**src/rtl/chess_clock_controller.sv**
```systemverilog
// Two-player chess clock: turn tracking, one-second prescaler, BCD countdown and timeout flag.
// Optional Fischer increment enabled by defining CHESS_CLOCK_INCREMENT_EN.
module chess_clock_controller #(
  parameter int CLOCK_FREQ    = 50000000,
  parameter int START_MINS    = 5,
  parameter int INCREMENT_SEC = 0
) (
  input  logic       clock,
  input  logic       globalReset,
  input  logic       playEnable,
  input  logic       timerEnable,
  input  logic       moveDone,
  output logic [3:0] whiteMins,
  output logic [3:0] whiteTensSec,
  output logic [3:0] whiteUnitsSec,
  output logic [3:0] blackMins,
  output logic [3:0] blackTensSec,
  output logic [3:0] blackUnitsSec,
  output logic       activePlayer,
  output logic       running,
  output logic       timeout,
  output logic       timeoutPlayer
);

  localparam int PRE_W = $clog2(CLOCK_FREQ);
  localparam logic [PRE_W-1:0] PRE_MAX = PRE_W'(CLOCK_FREQ - 1);
  localparam logic [11:0] PRESET = {4'(START_MINS), 4'd0, 4'd0};

  typedef enum logic [2:0] {
    IDLE,
    WHITE_RUN,
    BLACK_RUN,
    PAUSED,
    TIMEOUT
  } state_t;

  state_t           state_q, state_d;
  logic [PRE_W-1:0] prescaler_q, prescaler_d;
  logic             saved_side_q, saved_side_d;
  logic [11:0]      white_time_q, white_time_d;
  logic [11:0]      black_time_q, black_time_d;
  logic             active_q, active_d;
  logic             running_q, running_d;
  logic             timeout_q, timeout_d;
  logic             timeout_player_q, timeout_player_d;

  logic             tick;
  logic             next_side;
  logic [11:0]      active_time;
  logic [11:0]      dec_time;

  // Times are packed {minutes, tens, units}; the decrement holds at 0:0:0.
  function automatic logic [11:0] bcd_dec(input logic [11:0] t);
    logic [3:0] m, tn, u;
    m  = t[11:8];
    tn = t[7:4];
    u  = t[3:0];
    if (t == 12'h000) begin
      return t;
    end
    if (u != 4'd0) begin
      u = u - 4'd1;
    end else begin
      u = 4'd9;
      if (tn != 4'd0) begin
        tn = tn - 4'd1;
      end else begin
        tn = 4'd5;
        m  = m - 4'd1;
      end
    end
    return {m, tn, u};
  endfunction

`ifdef CHESS_CLOCK_INCREMENT_EN
  logic [11:0] inc_time;

  function automatic logic [11:0] bcd_inc(input logic [11:0] t);
    logic [4:0] u_sum;
    logic [3:0] m, tn, u;
    logic       c_u, c_t;
    m     = t[11:8];
    tn    = t[7:4];
    u     = t[3:0];
    u_sum = {1'b0, u} + 5'(INCREMENT_SEC);
    c_u   = (u_sum > 5'd9);
    u     = c_u ? 4'(u_sum - 5'd10) : u_sum[3:0];
    tn    = tn + {3'b000, c_u};
    c_t   = (tn > 4'd5);
    if (c_t) begin
      tn = 4'd0;
    end
    if (c_t && (m == 4'd9)) begin
      return 12'h959;
    end
    m = m + {3'b000, c_t};
    return {m, tn, u};
  endfunction

  assign inc_time = bcd_inc(active_time);
`else
  logic unused_increment_cfg;
  assign unused_increment_cfg = (INCREMENT_SEC != 0);
`endif

  assign tick        = (prescaler_q == PRE_MAX);
  assign active_time = active_q ? black_time_q : white_time_q;
  assign dec_time    = bcd_dec(active_time);
  assign next_side   = moveDone ? ~saved_side_q : saved_side_q;

  always_comb begin
    state_d          = state_q;
    prescaler_d      = prescaler_q;
    saved_side_d     = saved_side_q;
    white_time_d     = white_time_q;
    black_time_d     = black_time_q;
    active_d         = active_q;
    timeout_d        = timeout_q;
    timeout_player_d = timeout_player_q;

    if (!playEnable) begin
      state_d          = IDLE;
      prescaler_d      = '0;
      saved_side_d     = 1'b0;
      white_time_d     = PRESET;
      black_time_d     = PRESET;
      active_d         = 1'b0;
      timeout_d        = 1'b0;
      timeout_player_d = 1'b0;
    end else begin
      case (state_q)
        IDLE: begin
          white_time_d = PRESET;
          black_time_d = PRESET;
          if (timerEnable) begin
            state_d     = WHITE_RUN;
            prescaler_d = '0;
            active_d    = 1'b0;
          end
        end
        WHITE_RUN, BLACK_RUN: begin
          // A move wins over a coincident tick, which is simply dropped.
          if (moveDone) begin
            active_d    = ~active_q;
            state_d     = active_q ? WHITE_RUN : BLACK_RUN;
            prescaler_d = '0;
`ifdef CHESS_CLOCK_INCREMENT_EN
            if (active_q) begin
              black_time_d = inc_time;
            end else begin
              white_time_d = inc_time;
            end
`endif
          end else if (!timerEnable) begin
            state_d      = PAUSED;
            saved_side_d = active_q;
          end else if (tick) begin
            prescaler_d = '0;
            if (active_q) begin
              black_time_d = dec_time;
            end else begin
              white_time_d = dec_time;
            end
            if (dec_time == 12'h000) begin
              state_d          = TIMEOUT;
              timeout_d        = 1'b1;
              timeout_player_d = active_q;
            end
          end else begin
            prescaler_d = prescaler_q + PRE_W'(1);
          end
        end
        PAUSED: begin
          if (moveDone) begin
            saved_side_d = ~saved_side_q;
            active_d     = ~active_q;
            prescaler_d  = '0;
          end
          if (timerEnable) begin
            state_d = next_side ? BLACK_RUN : WHITE_RUN;
          end
        end
        TIMEOUT: begin
          state_d = TIMEOUT;
        end
        default: begin
          state_d = IDLE;
        end
      endcase
    end

    running_d = (state_d == WHITE_RUN) || (state_d == BLACK_RUN);
  end

  always_ff @(posedge clock) begin
    if (globalReset) begin
      state_q          <= IDLE;
      prescaler_q      <= '0;
      saved_side_q     <= 1'b0;
      white_time_q     <= PRESET;
      black_time_q     <= PRESET;
      active_q         <= 1'b0;
      running_q        <= 1'b0;
      timeout_q        <= 1'b0;
      timeout_player_q <= 1'b0;
    end else begin
      state_q          <= state_d;
      prescaler_q      <= prescaler_d;
      saved_side_q     <= saved_side_d;
      white_time_q     <= white_time_d;
      black_time_q     <= black_time_d;
      active_q         <= active_d;
      running_q        <= running_d;
      timeout_q        <= timeout_d;
      timeout_player_q <= timeout_player_d;
    end
  end

  assign whiteMins     = white_time_q[11:8];
  assign whiteTensSec  = white_time_q[7:4];
  assign whiteUnitsSec = white_time_q[3:0];
  assign blackMins     = black_time_q[11:8];
  assign blackTensSec  = black_time_q[7:4];
  assign blackUnitsSec = black_time_q[3:0];
  assign activePlayer  = active_q;
  assign running       = running_q;
  assign timeout       = timeout_q;
  assign timeoutPlayer = timeout_player_q;

endmodule
```
**config.mk**
```make
export PLATFORM = asap7
export DESIGN_NAME = chess_clock_controller
export DESIGN_NICKNAME = d
export VERILOG_FILES = /design/src/rtl/chess_clock_controller.sv
export SDC_FILE = /design/constraint.sdc
export NUM_CORES = 1
export LEC_CHECK = 0
export ABC_CLOCK_PERIOD_IN_PS = 1100
export BUFFER_PORTS_ARGS = -buffer_cell BUFx2_ASAP7_75t_R
export CAP_MARGIN = 20
export CORE_ASPECT_RATIO = 1.4
export CORE_UTILIZATION = 65
export CORNER = TC
export DETAILED_ROUTE_END_ITERATION = 6
export PLACE_DENSITY = 0.87
export SYNTH_ARGS = -nofsm -noshare
export SYNTH_HDL_FRONTEND = slang
export SYNTH_SLANG_ARGS = --single-unit
```
**constraint.sdc**
```tcl
# times in ps, capacitances in fF
create_clock -name clock -period 1100 [get_ports clock]
set_input_delay 55 -clock clock [delete_from_list [all_inputs] [get_ports clock]]
set_output_delay 55 -clock clock [all_outputs]
set_load 2 [all_outputs]
```
**asap7_excerpts/config.mk**
```make
# Some lines of asap7/config.mk
# The design's config.mk overrides what is set with ?=.
export DONT_USE_CELLS          = *x1p*_ASAP7* *xp*_ASAP7*
export DONT_USE_CELLS          += SDF* ICG*
export PLACE_DENSITY ?= 0.60
export MIN_ROUTING_LAYER       ?= M2
export MIN_CLK_ROUTING_LAYER   ?= M4
export MAX_ROUTING_LAYER       ?= M7
```
**asap7_excerpts/tech.lef**
```lef
# Some lines of asap7/lef/asap7_tech_1x_201209.lef
LAYER M1
  TYPE ROUTING ;
  DIRECTION VERTICAL ;
  PITCH 0.036 ;
  WIDTH 0.018 ;
END M1
LAYER M2
  TYPE ROUTING ;
  DIRECTION HORIZONTAL ;
  WIDTH 0.018 ;
  PITCH 0.045 0.036 ;
END M2
LAYER M3
  TYPE ROUTING ;
  DIRECTION VERTICAL ;
  PITCH 0.036 ;
  WIDTH 0.018 ;
END M3
LAYER M4
  TYPE ROUTING ;
  DIRECTION HORIZONTAL ;
  PITCH 0.048 ;
  WIDTH 0.024 ;
END M4
LAYER M5
  TYPE ROUTING ;
  DIRECTION VERTICAL ;
  PITCH 0.048 ;
  WIDTH 0.024 ;
END M5
LAYER M6
  TYPE ROUTING ;
  DIRECTION HORIZONTAL ;
  PITCH 0.064 ;
  WIDTH 0.032 ;
END M6
LAYER M7
  TYPE ROUTING ;
  DIRECTION VERTICAL ;
  PITCH 0.064 ;
  WIDTH 0.032 ;
  TYPE ROUTING ;
  DIRECTION VERTICAL ;
END M7
# Some lines of asap7/lef/asap7sc7p5t_28_R_1x_220121a.lef
SITE asap7sc7p5t
  CLASS CORE ;
  SIZE 0.054 BY 0.270 ;
END asap7sc7p5t
```
**asap7_excerpts/setRC.tcl**
```tcl
# Some lines of asap7/setRC.tcl
# kohm/um and fF/um, for estimates until the routed wires are extracted.
set_layer_rc -layer M2 -resistance 4.62311E-02 -capacitance 1.84542E-01
set_layer_rc -layer M3 -resistance 3.63251E-02 -capacitance 1.53955E-01
set_layer_rc -layer M4 -resistance 2.03083E-02 -capacitance 1.89434E-01
set_layer_rc -layer M5 -resistance 1.93005E-02 -capacitance 1.71593E-01
set_layer_rc -layer M6 -resistance 1.18619E-02 -capacitance 1.76146E-01
set_layer_rc -layer M7 -resistance 1.25311E-02 -capacitance 1.47030E-01
set_wire_rc -signal -resistance 3.23151E-02 -capacitance 1.73323E-01
set_wire_rc -clock -resistance 5.13971E-02 -capacitance 1.44549E-01
```
**asap7_excerpts/cells.lib**
```liberty
/* Parts of the Liberty data used for synthesis and timing (excerpt, values as in the source). It
   holds, for a selection of cell families, the type with the most total area after synthesis. Some
   cells of the worst setup path after layout are included. Some of that path's arcs have their
   delay table, with only the index points near the path's slews and loads. Where several tables fit
   an arc's edges, the slowest sets its delay; tables that set no delay on this path are left out.
   Further tables are examples, with their first few index points only. All files have the units and
   conditions of the first. Other cells, attributes and tables are omitted. */
/* asap7/lib/NLDM/asap7sc7p5t_AO_RVT_TT_nldm_211120.lib.gz */
library (asap7sc7p5t_AO_RVT_TT_nldm_211120) {
  delay_model : table_lookup;
  capacitive_load_unit (1,ff);
  leakage_power_unit : "1pW";
  time_unit : "1ps";
  voltage_unit : "1V";
  input_threshold_pct_fall : 50;
  input_threshold_pct_rise : 50;
  nom_temperature : 25;
  nom_voltage : 0.7;
  output_threshold_pct_fall : 50;
  output_threshold_pct_rise : 50;
  slew_lower_threshold_pct_fall : 10;
  slew_lower_threshold_pct_rise : 10;
  slew_upper_threshold_pct_fall : 90;
  slew_upper_threshold_pct_rise : 90;
  operating_conditions (PVT_0P7V_25C) {
    process : 1;
    temperature : 25;
    voltage : 0.7;
  }
  lu_table_template (delay_template_7x7_x1) {
    variable_1 : input_net_transition;
    variable_2 : total_output_net_capacitance;
  }
  cell (AO33x2_ASAP7_75t_R) {
    area : 0.1458;
    pin (Y) {
      direction : output;
      function : "(A1 * A2 * A3) + (B1 * B2 * B3)";
      max_capacitance : 92.16;
      timing () {
        related_pin : "B3";
        timing_sense : positive_unate;
        timing_type : combinational;
        when : "(A1 * A2 * !A3 * B1 * B2)";
        cell_fall (delay_template_7x7_x1) {
          index_1 ("80, 160");
          index_2 ("2.88, 5.76");
          values ( \
            "69.1617, 75.9118", \
            "89.2192, 96.1675" \
          );
        }
      }
    }
    pin (A1) {
      direction : input;
      capacitance : 0.492687;
      rise_capacitance : 0.487809;
      fall_capacitance : 0.492687;
    }
    pin (A2) {
      direction : input;
      capacitance : 0.428966;
      rise_capacitance : 0.428966;
      fall_capacitance : 0.426029;
    }
    pin (A3) {
      direction : input;
      capacitance : 0.462165;
      rise_capacitance : 0.462165;
      fall_capacitance : 0.45874;
    }
    pin (B1) {
      direction : input;
      capacitance : 0.525446;
      rise_capacitance : 0.525077;
      fall_capacitance : 0.525446;
    }
    pin (B2) {
      direction : input;
      capacitance : 0.467888;
      rise_capacitance : 0.467888;
      fall_capacitance : 0.460805;
    }
    pin (B3) {
      direction : input;
      capacitance : 0.489034;
      rise_capacitance : 0.489034;
      fall_capacitance : 0.481269;
    }
  }
}
/* asap7/lib/NLDM/asap7sc7p5t_INVBUF_RVT_TT_nldm_220122.lib.gz */
library (asap7sc7p5t_INVBUF_RVT_TT_nldm_211120) {
  lu_table_template (delay_template_7x7_x1) {
    variable_1 : input_net_transition;
    variable_2 : total_output_net_capacitance;
  }
  cell (INVx1_ASAP7_75t_R) {
    area : 0.04374;
    pin (Y) {
      direction : output;
      function : "!A";
      max_capacitance : 46.08;
      timing () {
        related_pin : "A";
        timing_sense : negative_unate;
        timing_type : combinational;
        cell_fall (delay_template_7x7_x1) {
          index_1 ("80, 160, 320");
          index_2 ("11.52, 23.04");
          values ( \
            "68.0362, 105.158", \
            "92.1292, 134.491", \
            "124.678, 182.428" \
          );
        }
      }
    }
    pin (A) {
      direction : input;
      capacitance : 0.619928;
      rise_capacitance : 0.619928;
      fall_capacitance : 0.619647;
    }
  }
}
/* asap7/lib/NLDM/asap7sc7p5t_OA_RVT_TT_nldm_211120.lib.gz */
library (asap7sc7p5t_OA_RVT_TT_nldm_211120) {
  lu_table_template (delay_template_7x7_x1) {
    variable_1 : input_net_transition;
    variable_2 : total_output_net_capacitance;
  }
  cell (OA211x2_ASAP7_75t_R) {
    area : 0.11664;
    leakage_power () {
      value : 158.446;
    }
    pin (Y) {
      direction : output;
      function : "(A1 * B * C) + (A2 * B * C)";
      max_capacitance : 92.16;
      timing () {
        related_pin : "C";
        timing_sense : positive_unate;
        timing_type : combinational;
        when : "(A1 * A2 * B)";
        cell_fall (delay_template_7x7_x1) {
          index_1 ("10, 20, 40, 80");
          index_2 ("1.44, 2.88");
          values ( \
            "38.6479, 42.7264", \
            "42.104, 46.1781", \
            "49.774, 53.8421", \
            "64.0913, 68.2256" \
          );
        }
      }
    }
    pin (A1) {
      direction : input;
      capacitance : 0.488092;
      rise_capacitance : 0.483123;
      fall_capacitance : 0.488092;
    }
    pin (A2) {
      direction : input;
      capacitance : 0.516908;
      rise_capacitance : 0.516651;
      fall_capacitance : 0.516908;
    }
    pin (B) {
      direction : input;
      capacitance : 0.393812;
      rise_capacitance : 0.393812;
      fall_capacitance : 0.387549;
    }
    pin (C) {
      direction : input;
      capacitance : 0.404454;
      rise_capacitance : 0.404454;
      fall_capacitance : 0.395856;
    }
  }
}
/* asap7/lib/NLDM/asap7sc7p5t_SEQ_RVT_TT_nldm_220123.lib */
library (asap7sc7p5t_SEQ_RVT_TT_nldm_220123) {
  lu_table_template (delay_template_7x7) {
    variable_1 : input_net_transition;
    variable_2 : total_output_net_capacitance;
  }
  power_lut_template (passive_power_template_7x1) {
    variable_1 : input_transition_time;
  }
  cell (DFFHQNx1_ASAP7_75t_R) {
    area : 0.2916;
    leakage_power () {
      value : 229.737;
    }
    pin (QN) {
      direction : output;
      function : "IQN";
      max_capacitance : 46.08;
      timing () {
        related_pin : "CLK";
        timing_sense : non_unate;
        timing_type : rising_edge;
        cell_rise (delay_template_7x7) {
          index_1 ("20, 40");
          index_2 ("11.52, 23.04, 46.08");
          values ( \
            "101.628, 147.28, 238.056", \
            "107.046, 152.682, 243.462" \
          );
        }
      }
    }
    pin (CLK) {
      direction : input;
      capacitance : 0.474736;
      rise_capacitance : 0.474467;
      fall_capacitance : 0.474736;
      internal_power () {
        when : "(!D * !QN)";
        fall_power (passive_power_template_7x1) {
          index_1 ("5, 10");
          values ( \
            "0.573837, 0.570405" \
          );
        }
      }
    }
    pin (D) {
      direction : input;
      capacitance : 0.558822;
      rise_capacitance : 0.558822;
      fall_capacitance : 0.555706;
    }
    ff (IQN,IQNN) {
      clocked_on : "CLK";
      next_state : "!D";
    }
  }
}
/* asap7/lib/NLDM/asap7sc7p5t_SIMPLE_RVT_TT_nldm_211120.lib.gz */
library (asap7sc7p5t_SIMPLE_RVT_TT_nldm_211120) {
  lu_table_template (delay_template_7x7_x1) {
    variable_1 : input_net_transition;
    variable_2 : total_output_net_capacitance;
  }
  power_lut_template (power_template_7x7_x1) {
    variable_1 : input_transition_time;
    variable_2 : total_output_net_capacitance;
  }
  cell (AND2x2_ASAP7_75t_R) {
    area : 0.08748;
    leakage_power () {
      value : 149.786;
    }
    pin (Y) {
      direction : output;
      function : "(A * B)";
      max_capacitance : 92.16;
      internal_power () {
        related_pin : "B";
        rise_power (power_template_7x7_x1) {
          index_1 ("5, 10");
          index_2 ("1.44, 2.88, 5.76");
          values ( \
            "0.175097, 0.183024, 0.191141", \
            "0.171715, 0.179555, 0.187858" \
          );
        }
      }
    }
    pin (A) {
      direction : input;
      capacitance : 0.483326;
      rise_capacitance : 0.483326;
      fall_capacitance : 0.470103;
    }
    pin (B) {
      direction : input;
      capacitance : 0.526322;
      rise_capacitance : 0.526025;
      fall_capacitance : 0.526322;
    }
  }
  cell (NAND2x1_ASAP7_75t_R) {
    area : 0.08748;
    leakage_power () {
      value : 91.2355;
    }
    pin (Y) {
      direction : output;
      function : "(!A) + (!B)";
      max_capacitance : 46.08;
    }
    pin (A) {
      direction : input;
      capacitance : 0.990183;
      rise_capacitance : 0.990183;
      fall_capacitance : 0.953971;
    }
    pin (B) {
      direction : input;
      capacitance : 0.990331;
      rise_capacitance : 0.988843;
      fall_capacitance : 0.990331;
    }
  }
  cell (OR5x1_ASAP7_75t_R) {
    area : 0.11664;
    pin (Y) {
      direction : output;
      function : "(A) + (B) + (C) + (D) + (E)";
      max_capacitance : 46.08;
      timing () {
        related_pin : "C";
        timing_sense : positive_unate;
        timing_type : combinational;
        cell_fall (delay_template_7x7_x1) {
          index_1 ("20, 40, 80");
          index_2 ("1.44, 2.88, 5.76");
          values ( \
            "50.6988, 57.9767, 69.8347", \
            "54.5835, 61.8386, 73.7033", \
            "61.1034, 68.5777, 80.5696" \
          );
        }
      }
    }
    pin (A) {
      direction : input;
      capacitance : 0.516661;
      rise_capacitance : 0.516661;
      fall_capacitance : 0.515297;
    }
    pin (B) {
      direction : input;
      capacitance : 0.469667;
      rise_capacitance : 0.458156;
      fall_capacitance : 0.469667;
    }
    pin (C) {
      direction : input;
      capacitance : 0.468006;
      rise_capacitance : 0.456165;
      fall_capacitance : 0.468006;
    }
    pin (D) {
      direction : input;
      capacitance : 0.468636;
      rise_capacitance : 0.457041;
      fall_capacitance : 0.468636;
    }
    pin (E) {
      direction : input;
      capacitance : 0.505944;
      rise_capacitance : 0.493509;
      fall_capacitance : 0.505944;
    }
  }
}
```
# The excerpt's cells in the synthesized netlist
[synth_cell_usage]
columns = ["cell", "n", "total_area_um2"]
rows = [
  ["DFFHQNx1", 58, 16.913],
  ["AND2x2", 32, 2.799],
  ["OA211x2", 22, 2.566],
  ["NAND2x1", 29, 2.537],
  ["INVx1", 44, 1.925],
  ["OR5x1", 5, 0.583],
  ["AO33x2", 1, 0.146],
  ["types not in the excerpt (31)", 225, 22.964],
  ["total", 416, 50.432],
]

# Slew, load and delay along the final worst setup path
# Loads are pin plus wire capacitance. Wire resistance can move a delay away from a plain table lookup.
[layout_launch]
kind = "register to register"
launch_clock_arrival_ps = 62.5
[layout_path_arcs]
columns = ["cell", "pins", "edge_in_out", "input_wire_delay_ps", "in_slew_ps", "output_load_fF", "arc_delay_ps", "out_arrival_ps"]
rows = [
  ["DFFHQNx1", "CLK -> QN", "rise -> rise", 0.0, 28.2, 15.85, 120.1, 182.6],
  ["INVx1", "A -> Y", "rise -> fall", 1.5, 152.9, 16.35, 105.0, 289.1],
  ["AO33x2", "B3 -> Y", "fall -> fall", 6.3, 146.5, 4.40, 89.3, 384.6],
  ["AND3x2", "A -> Y", "fall -> fall", 0.6, 29.2, 5.76, 32.2, 417.4],
  ["OA21x2", "B -> Y", "fall -> fall", 0.4, 24.7, 0.54, 21.9, 439.7],
  ["OR5x1", "B -> Y", "fall -> fall", 0.0, 8.6, 1.22, 44.2, 483.9],
  ["OR5x1", "C -> Y", "fall -> fall", 0.1, 20.2, 2.32, 55.1, 539.1],
  ["OA211x2", "C -> Y", "fall -> fall", 0.2, 28.4, 0.67, 43.1, 582.4],
  ["OA21x2", "A1 -> Y", "fall -> fall", 0.1, 12.8, 0.60, 23.8, 606.3],
]
[layout_path_end]
arrival_time_ps = 606.3
t_required_ps = 1162.4
path_slack_ps = 556.1

==> impl_metrics.toml <==
[yosys]
synth_cell_types = 38
synth-seq-cells = 58
synth_nets = 421
syn_inst = 416
synth.area.top_cells = "DFFHQNx1 34%, AND2x2 5.6%, AND3x1 5.2%"
ys_async_sr_fraction_pct = 0
synth_warnings = 1
synth_top_area_cell = "DFFHQNx1"
synthTopCellsByCount = "58 x DFFHQNx1, 44 x INVx1, 32 x AND2x2"
synth.cell_area_sq_um = 50.43
synth-seq-area-share_pct = 33.54
synth_ff_type = "DFFHQNx1"
synth_most_common_cell = "DFFHQNx1"
synth_top_area_share_pct = 33.54
avgSynthCellArea_sq_um = 0.1212

[status]
outcome = "completed"

[place]
gp_congestion = 0.5654
place_area_sq_um = 53.16
portBuffers = 32
hpwl_um = 673.6

[setup_path]
arrival_ps = 606
path_class = "reg -> reg"
crit_required_ps = 1162
rr_worst_depth = 8
cp-end-kind = "flip-flop"
critPathLaunchType = "flip-flop"
crit_path_start = "activePlayer$_SDFFE_PP0P_"
worstReg2RegEnd = "running$_SDFF_PP0_"
worstReg2RegStart = "activePlayer$_SDFFE_PP0P_"
critPathMaxFanout = 23
rrSetupSlack_ps = 556
setup.worst_path.end = "running$_SDFF_PP0_"

[timing]
worst_pin_slew_ps = 170.0
relSlewSlack_pct = 46.86
fin_setup_tns_ps = 0
hold_violations = 0
fin_hold_ws_ps = 36.68
max_freq_mhz = 1839
clock_skew_ps = 5.953
setup_viol = 0
post-route-period-util_pct = 49.44
maxSlewViolCount = 0
rsz0062_at_grt = "false"
min_period_ps = 543.9

[clock_tree]
postCtsSetupBuffers = 0
hold_buffers = 0
cts_root_buffer = "BUFx2"
cts_buffers = 9
clkLatencyLatePin_ps = 64
cts_tree = "done"
ctsResizeCount = 0
clk_pin_slew_worst_paths_ps = 30
htreeDepth = 3
clock_sinks = 58
max-clock-path-buffers = 2

[floorplanning]
die-area_sq_um = 117.3
rows = 38
die_w_um = 9.444
io_pins = 33
die_y_um = 12.42
start_util_pct = 66.44
coreArea_sq_um = 75.90

[drt]
wl_per_cell_um = 1.754
firstDrtPassIters = 4
route.m3.wl_um = 504
wirelength_um = 907
wl_m2_um = 309
drc = 0
drt_iter0_drc = 46
ant_nets = 0
routed_via_density = 6.963
wl_m4_um = 51
vias = 3600

[final_layout]
final_nets = 442
synthToLayoutAreaGrowth_pct = 8.095
drive_gt1_share_pct = 37.64
antenna_cells = 0
fin_area_sq_um = 54.51

[power]
powerDensity_nw_per_um2 = 2401
p_leak_uw = 0.05103
vdd_ir_drop_max_mv = 0.6191

[grt]
grt_pass1_wl_um = 1485
overflow = 0
grt_usage_pct = 9.937
grt_max_degree = 27
grt_pass1_vias = 3541

[hold_path]
hp-class = "in -> reg"

[flow_run]
maxCapViolations = 0
## cells in the final DEF, fill, tap and decap left out, types with 11 or more instances in the layout
| cell type | synthesis | layout |
|---|---|---|
| AND2x2 | 32 | 32 |
| AND3x1 | 30 | 30 |
| AO21x1 | 23 | 23 |
| BUFx2 | 15 | 42 |
| DFFHQNx1 | 58 | 58 |
| INVx1 | 44 | 44 |
| NAND2x1 | 29 | 29 |
| NOR2x1 | 16 | 16 |
| OA211x2 | 22 | 22 |
| OA21x2 | 18 | 18 |
| OR2x2 | 26 | 26 |
| OR3x1 | 17 | 17 |
| OR4x1 | 11 | 11 |
## registers in the layout (all words and copies together), names as in the netlist
signal / flops
activePlayer: 1
black_time_q: 12
prescaler_q: 26
running: 1
saved_side_q: 1
state_q: 3
timeout: 1
timeoutPlayer: 1
white_time_q: 12
## where the power goes
part	total [uW]	internal [uW]	switching, uW	leakage (uW)
clock network	40.9	18.1	22.8	0.00148
logic	24.8	11.9	12.8	0.0368
registers	65.2	63.8	1.34	0.0127
total	131	93.8	37.0	0.0510
## area by class of cell
cell class,count,area (sq um)
multi-input combinational,292,29.77
sequential,58,16.91
clock inverter,1,0.07290
inverter,44,1.925
timing repair buffer,32,2.333
fill,435,21.39
clock buffer,14,1.283
tap,76,2.216
## worst max-delay path, cell delays in order (launching register included)
cell,delay [ps]
DFFHQNx1,120
INVx1,105
AO33x2,89
AND3x2,32
OA21x2,22
OR5x1,44
OR5x1,55
OA211x2,43
OA21x2,24
## stage by stage
| stage | power (uW) | instances | setup WS, ps | utilization, % |
|---|---|---|---|---|
| 5_1_grt | 134.0 | 517 | 550.0 | 71.82 |
| 4_1_cts | 130.6 | 517 | 568.6 | 71.82 |
| 3_5_place_dp | 92.53 | 502 | 571.7 | 70.03 |
| 6_report | 130.9 | 517 | 556.1 | 71.82 |
| 2_1_floorplan | 89.93 | 416 | 692.5 | - |
| 3_3_place_gp | 92.22 | 502 | 580.1 | 70.03 |
## cells by family after synthesis
group,Yosys count,synth area share (%)
buf+inv,66,7.430
flops,58,33.54
simple gates,187,34.69
xor+xnor,14,4.481
compound gates,90,19.60
fa+ha+maj,1,0.2602
## routing by layer
layer	part of all wire (%)	up-vias	track usage (%)
M1	-	1475	-
M2	34	1918	17.43
M3	56	165	23.22
M4	5.6	42	2.681
M5	4.5	0	4.720
M6	0	0	0
M7	0	-	0
## how the worst min path moves through the flow
stage | from | endpoint | depth (start not counted)
6_report | playEnable | white_time_q[8]$_SDFFE_PP1P_ | 3
2_1_floorplan | timeout$_SDFFE_PP0P_ | timeout$_SDFFE_PP0P_ | 1
4_1_cts | playEnable | black_time_q[10]$_SDFFE_PP1P_ | 3
3_5_place_dp | timeout$_SDFFE_PP0P_ | timeout$_SDFFE_PP0P_ | 1
5_1_grt | playEnable | white_time_q[8]$_SDFFE_PP1P_ | 3
3_3_place_gp | timeout$_SDFFE_PP0P_ | timeout$_SDFFE_PP0P_ | 1
(Power assumes the default switching activity.)
